### config.mk
export PLATFORM = ihp-sg13g2
export DESIGN_NAME = ro_measure_sequencer_flat
export DESIGN_NICKNAME = d
export VERILOG_FILES = /design/src/rtl/ro_seq_pkg.sv /design/src/rtl/ro_measure_sequencer_if.sv /design/src/rtl/ro_seq_timer.sv /design/src/rtl/ro_measure_sequencer.sv /design/src/flat_wrapper.sv
export SDC_FILE = /design/constraint.sdc
export NUM_CORES = 1
export LEC_CHECK = 0
export CAP_MARGIN = 25
export CORE_MARGIN = 22
export CORE_UTILIZATION = 25
export CTS_BUF_LIST = sg13g2_buf_4 sg13g2_buf_8
export DETAILED_ROUTE_END_ITERATION = 10
export DONT_BUFFER_PORTS = 1
export PLACE_DENSITY_LB_ADDON = 0.15
export SYNTH_ARGS = -nofsm -noshare
export SYNTH_HDL_FRONTEND = slang
export SYNTH_SLANG_ARGS = --single-unit
### constraint.sdc
create_clock -name clk -period 2.76 [get_ports clk]
set_input_delay 0.552 -clock clk [delete_from_list [all_inputs] [get_ports clk]]
set_output_delay 0.552 -clock clk [all_outputs]
set_load 0.01 [all_outputs]
### src/rtl/ro_seq_pkg.sv
// Shared state codes, oscillator identifiers and helpers for the ring-oscillator
// measurement sequencer.
package ro_seq_pkg;

   localparam logic [2:0] S_IDLE   = 3'd0;
   localparam logic [2:0] S_SETTLE = 3'd1;
   localparam logic [2:0] S_GATE   = 3'd2;
   localparam logic [2:0] S_HOLD   = 3'd3;
   localparam logic [2:0] S_ACCUM  = 3'd4;
   localparam logic [2:0] S_DONE   = 3'd5;

   localparam logic OSC_INV  = 1'b0;
   localparam logic OSC_NAND = 1'b1;

   function automatic int max3(input int a, input int b, input int c);
      int m;
      m = (a > b) ? a : b;
      return (m > c) ? m : c;
   endfunction

   // A round always measures the inverter ring first when it is enabled.
   function automatic logic first_osc(input logic [1:0] mask);
      return mask[0] ? OSC_INV : OSC_NAND;
   endfunction

endpackage

### src/rtl/ro_measure_sequencer_if.sv
// Control, oscillator and result-handshake signals of the ring-oscillator
// measurement sequencer.
interface ro_measure_sequencer_if #(
   parameter int CNT_W = 16
);
   logic             start;
   logic             continuous;
   logic [1:0]       osc_mask;
   logic [CNT_W-1:0] count;
   logic             osc_en;
   logic             osc_sel;
   logic             cnt_clear;
   logic [CNT_W-1:0] result;
   logic             result_osc;
   logic             result_sat;
   logic             result_valid;
   logic             result_ready;
   logic             busy;
   logic [CNT_W-1:0] min_count;
   logic [CNT_W-1:0] max_count;

   modport master (
      input  start, continuous, osc_mask, count, result_ready,
      output osc_en, osc_sel, cnt_clear, result, result_osc, result_sat,
             result_valid, busy, min_count, max_count
   );

   modport slave (
      output start, continuous, osc_mask, count, result_ready,
      input  osc_en, osc_sel, cnt_clear, result, result_osc, result_sat,
             result_valid, busy, min_count, max_count
   );
endinterface

### src/rtl/ro_seq_timer.sv
// Loadable down-counter shared by the settle, gate and sync phases; zero is
// asserted while the count has run out.
module ro_seq_timer #(
   parameter int W = 4
) (
   input  logic         clk,
   input  logic         reset,
   input  logic         load,
   input  logic [W-1:0] load_val,
   output logic         zero
);
   logic [W-1:0] cnt;

   // NOTE: sequential state is written with non-blocking assignments only, so
   // every flop samples the pre-edge value of every other flop.
   always_ff @(posedge clk or posedge reset) begin
      if (reset)              cnt <= '0;
      else if (load)          cnt <= load_val;
      else if (cnt != '0)     cnt <= cnt - 1'b1;
   end

   assign zero = (cnt == '0);
endmodule

### src/rtl/ro_measure_sequencer.sv
// Ring-oscillator measurement scheduler: settle, gate, sync and accumulate
// 2^NUM_SAMPLES_LOG2 windows per ring. Define RO_SEQ_MINMAX_EN for min/max tracking.
module ro_measure_sequencer
   import ro_seq_pkg::*;
#(
   parameter int CNT_W            = 16,
   parameter int WIN_CYCLES       = 1000,
   parameter int SETTLE_CYCLES    = 16,
   parameter int SYNC_CYCLES      = 3,
   parameter int NUM_SAMPLES_LOG2 = 3
) (
   input logic                    clk,
   input logic                    reset,
   ro_measure_sequencer_if.master bus
);
   localparam int ACC_W   = CNT_W + NUM_SAMPLES_LOG2;
   localparam int IDX_W   = (NUM_SAMPLES_LOG2 > 0) ? NUM_SAMPLES_LOG2 : 1;
   localparam int MAX_CYC = max3(WIN_CYCLES, SETTLE_CYCLES, SYNC_CYCLES);
   localparam int TMR_W   = (MAX_CYC > 1) ? $clog2(MAX_CYC) : 1;
   localparam logic [IDX_W-1:0] IDX_LAST = IDX_W'((1 << NUM_SAMPLES_LOG2) - 1);

   logic [2:0]       state;
   logic [1:0]       mask_q;
   logic             osc_sel;
   logic [ACC_W-1:0] acc;
   logic [IDX_W-1:0] idx;
   logic             sat;
   logic [CNT_W-1:0] result;
   logic             result_osc;
   logic             result_sat;

   logic             batch_start;
   logic             next_sel;
   logic             last_win;
   logic [ACC_W-1:0] acc_sum;
   logic             sat_nxt;
   logic             tmr_load;
   logic [TMR_W-1:0] tmr_val;
   logic             tmr_zero;

   assign last_win = (idx == IDX_LAST);
   assign acc_sum  = acc + ACC_W'(bus.count);
   assign sat_nxt  = sat | (bus.count == '1);

   // NOTE: every always_comb output gets a default first so no path leaves it
   // unassigned, which would otherwise infer a latch.
   always_comb begin
      batch_start = 1'b0;
      next_sel    = osc_sel;
      if (state == S_IDLE && bus.start && bus.osc_mask != 2'b00) begin
         batch_start = 1'b1;
         next_sel    = first_osc(bus.osc_mask);
      end else if (state == S_DONE && bus.result_ready) begin
         // Rings run in bit order, so only the inverter batch can have a successor.
         if (osc_sel == OSC_INV && mask_q[1]) begin
            batch_start = 1'b1;
            next_sel    = OSC_NAND;
         end else if (bus.continuous) begin
            batch_start = 1'b1;
            next_sel    = first_osc(mask_q);
         end
      end
   end

   always_comb begin
      tmr_load = batch_start || (state == S_ACCUM && !last_win) ||
                 (tmr_zero && (state == S_SETTLE || state == S_GATE));
      case (state)
         S_SETTLE: tmr_val = TMR_W'(WIN_CYCLES - 1);
         S_GATE:   tmr_val = TMR_W'(SYNC_CYCLES - 1);
         default:  tmr_val = TMR_W'(SETTLE_CYCLES - 1);
      endcase
   end

   ro_seq_timer #(.W(TMR_W)) u_timer (
      .clk      (clk),
      .reset    (reset),
      .load     (tmr_load),
      .load_val (tmr_val),
      .zero     (tmr_zero)
   );

   always_ff @(posedge clk or posedge reset) begin
      if (reset) begin
         state      <= S_IDLE;
         mask_q     <= 2'b00;
         osc_sel    <= OSC_INV;
         acc        <= '0;
         idx        <= '0;
         sat        <= 1'b0;
         result     <= '0;
         result_osc <= 1'b0;
         result_sat <= 1'b0;
      end else if (batch_start) begin
         if (state == S_IDLE) mask_q <= bus.osc_mask;
         osc_sel <= next_sel;
         acc     <= '0;
         idx     <= '0;
         sat     <= 1'b0;
         state   <= S_SETTLE;
      end else begin
         case (state)
            S_IDLE:   ;
            S_SETTLE: if (tmr_zero) state <= S_GATE;
            S_GATE:   if (tmr_zero) state <= S_HOLD;
            S_HOLD:   if (tmr_zero) state <= S_ACCUM;
            S_ACCUM: begin
               acc <= acc_sum;
               sat <= sat_nxt;
               idx <= idx + 1'b1;
               if (last_win) begin
                  result     <= CNT_W'(acc_sum >> NUM_SAMPLES_LOG2);
                  result_osc <= osc_sel;
                  result_sat <= sat_nxt;
                  state      <= S_DONE;
               end else begin
                  state <= S_SETTLE;
               end
            end
            S_DONE:   if (bus.result_ready) state <= S_IDLE;
            default:  state <= S_IDLE;
         endcase
      end
   end

`ifdef RO_SEQ_MINMAX_EN
   logic [CNT_W-1:0] min_q, max_q, min_out, max_out, min_nxt, max_nxt;

   assign min_nxt = (bus.count < min_q) ? bus.count : min_q;
   assign max_nxt = (bus.count > max_q) ? bus.count : max_q;

   always_ff @(posedge clk or posedge reset) begin
      if (reset) begin
         min_q   <= '1;
         max_q   <= '0;
         min_out <= '0;
         max_out <= '0;
      end else if (batch_start) begin
         min_q <= '1;
         max_q <= '0;
      end else if (state == S_ACCUM) begin
         min_q <= min_nxt;
         max_q <= max_nxt;
         if (last_win) begin
            min_out <= min_nxt;
            max_out <= max_nxt;
         end
      end
   end

   assign bus.min_count = min_out;
   assign bus.max_count = max_out;
`else
   assign bus.min_count = '0;
   assign bus.max_count = '0;
`endif

   // Outputs decode straight from the state flop so reset drops them at once.
   assign bus.osc_en       = (state == S_SETTLE) || (state == S_GATE);
   assign bus.cnt_clear    = (state == S_IDLE) || (state == S_SETTLE) || (state == S_DONE);
   assign bus.osc_sel      = osc_sel;
   assign bus.result       = result;
   assign bus.result_osc   = result_osc;
   assign bus.result_sat   = result_sat;
   assign bus.result_valid = (state == S_DONE);
   assign bus.busy         = (state != S_IDLE);
endmodule

### src/flat_wrapper.sv
// flat-port wrapper written by rule: the top's interface ports become plain ports
module ro_measure_sequencer_flat import ro_seq_pkg::*;
#(
   parameter int CNT_W            = 16,
   parameter int WIN_CYCLES       = 1000,
   parameter int SETTLE_CYCLES    = 16,
   parameter int SYNC_CYCLES      = 3,
   parameter int NUM_SAMPLES_LOG2 = 3
)
  (clk, reset, bus_start, bus_continuous, bus_osc_mask, bus_count, bus_result_ready, bus_osc_en, bus_osc_sel, bus_cnt_clear, bus_result, bus_result_osc, bus_result_sat, bus_result_valid, bus_busy, bus_min_count, bus_max_count);
  ro_measure_sequencer_if #(.CNT_W(CNT_W)) bus_i ();
  input logic clk;
  input logic reset;
  input wire logic [$bits(bus_i.start)-1:0] bus_start;
  input wire logic [$bits(bus_i.continuous)-1:0] bus_continuous;
  input wire logic [$bits(bus_i.osc_mask)-1:0] bus_osc_mask;
  input wire logic [$bits(bus_i.count)-1:0] bus_count;
  input wire logic [$bits(bus_i.result_ready)-1:0] bus_result_ready;
  output wire logic [$bits(bus_i.osc_en)-1:0] bus_osc_en;
  output wire logic [$bits(bus_i.osc_sel)-1:0] bus_osc_sel;
  output wire logic [$bits(bus_i.cnt_clear)-1:0] bus_cnt_clear;
  output wire logic [$bits(bus_i.result)-1:0] bus_result;
  output wire logic [$bits(bus_i.result_osc)-1:0] bus_result_osc;
  output wire logic [$bits(bus_i.result_sat)-1:0] bus_result_sat;
  output wire logic [$bits(bus_i.result_valid)-1:0] bus_result_valid;
  output wire logic [$bits(bus_i.busy)-1:0] bus_busy;
  output wire logic [$bits(bus_i.min_count)-1:0] bus_min_count;
  output wire logic [$bits(bus_i.max_count)-1:0] bus_max_count;
  assign bus_i.start = bus_start;
  assign bus_i.continuous = bus_continuous;
  assign bus_i.osc_mask = bus_osc_mask;
  assign bus_i.count = bus_count;
  assign bus_i.result_ready = bus_result_ready;
  assign bus_osc_en = bus_i.osc_en;
  assign bus_osc_sel = bus_i.osc_sel;
  assign bus_cnt_clear = bus_i.cnt_clear;
  assign bus_result = bus_i.result;
  assign bus_result_osc = bus_i.result_osc;
  assign bus_result_sat = bus_i.result_sat;
  assign bus_result_valid = bus_i.result_valid;
  assign bus_busy = bus_i.busy;
  assign bus_min_count = bus_i.min_count;
  assign bus_max_count = bus_i.max_count;
  ro_measure_sequencer #(.CNT_W(CNT_W), .WIN_CYCLES(WIN_CYCLES), .SETTLE_CYCLES(SETTLE_CYCLES), .SYNC_CYCLES(SYNC_CYCLES), .NUM_SAMPLES_LOG2(NUM_SAMPLES_LOG2)) u_core (.clk(clk), .reset(reset), .bus(bus_i));
endmodule
==> results.yml <==
run_status:
  status: "finished, violations left"
  violations: "max-fanout violations"
placement:
  dpl-instance-area_mm2: 0.00660
  port_buffers: 0
  dp.cells: 464
  dp_hpwl_um: 11400
  place.gp.congestion: 0.523
cts:
  htreeDepth: 4
  cts_tree: "done"
  clkTransAtPathRegs_ns: 0.03
  cts_setup_buffers: 0
  clock_latency_ns: 0.23
  root_buffer: "buf_8"
  cts_sinks: 57
  numCtsBuffers: 17
  clockBufferDepth: 2
  ctsResizeCount: 0
  hold_buffers: 0
worst_setup_path:
  crit_path_cell_trace: "a21o_1 -> nand3_1 -> and4_1 -> o21ai_1 -> nor4_1 -> nor4_2 -> a21oi_1 -> xor2_1 -> a21o_1 -> a21o_1"
  max_stage_delay_ns: 0.26
  critPathMaxFanout: 6
  slowest_stage: "o21ai_1"
  cp-startpoint: "bus_count[0]"
  cp-end-kind: "register"
  cp.required_ns: 2.87
  crit_family: "compound AO/OA/AOI/OAI gates"
  crit_buf_inv: 0
  crit_path_frequent_cell: "a21o_1"
  worstPathArrival_ns: 2.06
  criticalPathCategory: "input port to register"
  rr_startpoint: "u_core.acc[6]"
  critPathLaunchType: "input port"
logic_synthesis:
  synth-warning-count: 1
  postSynthCellCount: 478
  synth_top_area_cell: "dfrbpq_1"
  synth.avg_cell_area_um2: 14.3
  synth_cell_type_count: 32
  netlist_top_cells_area: "dfrbpq_1 41%, o21ai_1 8.3%, buf_1 5.6%"
  ys_seq_elements: 57
  synthFlopType: "dfrbpq_1"
  synth_common_cells: "63 x o21ai_1, 57 x dfrbpq_1, 53 x buf_1"
  synth_most_common_cell: "o21ai_1"
  yosysTopAreaCellShare: 0.407
  ys_seq_area_frac: 0.407
  syn_area_mm2: 0.00686
global_route:
  grt.total_usage: 0.0445
  grt.metal3_usage: 0.0772
  grt_max_degree: 17
  metal4_usage: 0
  busiest_layer: "Metal2"
  grt_pass1_vias: 3096
  gr-usage-metal2: 0.103
  gr-total-overflow: 0
  antenna_found_initial: 0
  grt_pass1_wl_um: 21600
sta:
  final-setup-viol-count: 0
  final_max_slew_viol_count: 0
  post-route-period-util: 0.705
  rsz0062_at_grt: "false"
  finalSetupTns_ns: 0
  finalClockSkew_ns: 0.00605
  slew_headroom: 0.852
  timing.hold.ws_ns: 0.288
  finalCriticalPeriod_ns: 1.95
  finalHoldViolations: 0
  max_slew.worst_pin.slew_ns: 0.372
  fmax_mhz: 514
  drv_fanout: 1
pwr:
  power_density_mw_per_mm2: 464
  switching_share: 0.299
  power.switching_uw: 978
  cellLeakagePower_nw: 1260
  p_comb_frac: 0.283
  seq_power_share: 0.500
  clockPowerShare: 0.216
  p_int_mw: 2.29
  peakVddDrop_uv: 5410
die:
  core_area_mm2: 0.0268
  die_w_um: 210
  initial_core_util: 0.256
  n_tap_cell: 0
  dieArea_mm2: 0.0439
  fp.dieH_um: 210
  fp-row-count: 43
  io_pins: 78
route:
  post-route-drc-count: 0
  firstDrtPassIters: 4
  metal2_length_um: 7320
  ant_nets: 0
  vias: 3042
  wl_per_cell_um: 29.2
  wl_metal4_um: 51
  vias_per_cell: 6.23
  totalWireLength_um: 14200
  metal3WireLength_um: 6870
  drtIter0Drc: 160
final_layout:
  fin_cells: 488
  n_antenna_cell: 0
  final_area_mm2: 0.00704
  utilization: 0.262
  finalNetCount: 506
  multi_input_area_mm2: 0.00329
  drive_above_1_share: 0.0533
  seq_area_mm2: 0.00279
  fillers: 1895
  syn_to_final_growth_pct: 2.65
run:
  maxCapViolCount: 0
worst_hold_path:
  min_from: "u_core.mask_q[1]"
  min_path_type: "register to register"
## through the flow
| stage | setup WS, ns | power (mW) |
|---|---|---|
| after global placement | 0.673 | 2.57 |
| after floorplan | 0.849 | 2.43 |
| after detailed placement | 0.609 | 2.58 |
| after global routing | 0.690 | 3.49 |
| final | 0.815 | 3.27 |
| after CTS | 0.855 | 3.30 |
## final cells by class
class                   count  share of cell area
multi-input cells         332               0.467
flip-flops and latches     57               0.397
clock buffers              17              0.0570
tie cells                  32              0.0330
repair buffers             26              0.0278
inverters                  17              0.0131
clock inverters             7             0.00541
## flip-flops by register name, summed over array words and instances, names as in the netlist
register / flops
u_core.bus.osc_sel: 1
u_core.mask_q: 2
u_core.bus.result_sat: 1
u_core.bus.result: 16
u_core.acc: 19
u_core.bus.result_osc: 1
u_core.sat: 1
u_core.idx: 3
u_core.u_timer.cnt: 10
u_core.state: 3
## final timing paths
check,end,slack (ns),depth (start not counted)
worst max-delay path,u_core.acc[15],0.81,10
worst min-delay path,u_core.mask_q[1],0.29,2
worst max register to register,u_core.acc[15],0.87,10
worst min register to register,u_core.mask_q[1],0.29,2
max in group asynchronous,u_core.idx[2],1.57,3
min in group asynchronous,u_core.acc[14],0.64,1
## metal layers
layer	share of wire	up-vias
Metal5	0	-
Metal4	0.0036	0
Metal3	0.48	16
Metal2	0.51	1435
Metal1	-	1591
## cell families (layout without fill, tap and decap cells)
group | after synthesis | in the layout | synth area share
multiplexers | 2 | 2 | 0.00529
XOR/XNOR | 44 | 44 | 0.0931
other | 1 | 32 | 0.00106
flip-flops | 57 | 57 | 0.407
buffers and inverters | 88 | 67 | 0.112
AO/OA/AOI/OAI | 111 | 111 | 0.159
AND/OR/NAND/NOR | 175 | 175 | 0.222
## cell usage in the layout (no fill, tap or decap), types with 13 or more instances in the layout
cell / n
nor2_1: 40
xor2_1: 21
dfrbpq_1: 57
xnor2_1: 23
buf_1: 25
a21o_1: 13
buf_8: 17
nand2_1: 52
tielo: 32
o21ai_1: 63
inv_1: 24
a21oi_1: 19
a22oi_1: 14
## worst register-to-register path: stages, from the launching register on
cell and delay [ns]:
dfrbpq_1 0.28, nor2_1 0.09, nor2_1 0.14, nand4_1 0.13, o21ai_1 0.28, nor4_1 0.14, nor4_2 0.18, a21oi_1 0.14
xor2_1 0.15, a21o_1 0.15, a21o_1 0.11
## power groups by stage
stage	clock, mW	sequential [mW]	combinational (mW)
CTS	0.722	1.64	0.937
floorplan	0	1.56	0.877
detailed placement	0	1.65	0.930
global placement	0	1.64	0.927
global route	0.765	1.67	1.05
finish	0.707	1.64	0.927
Power figures use the tool's default switching activity.
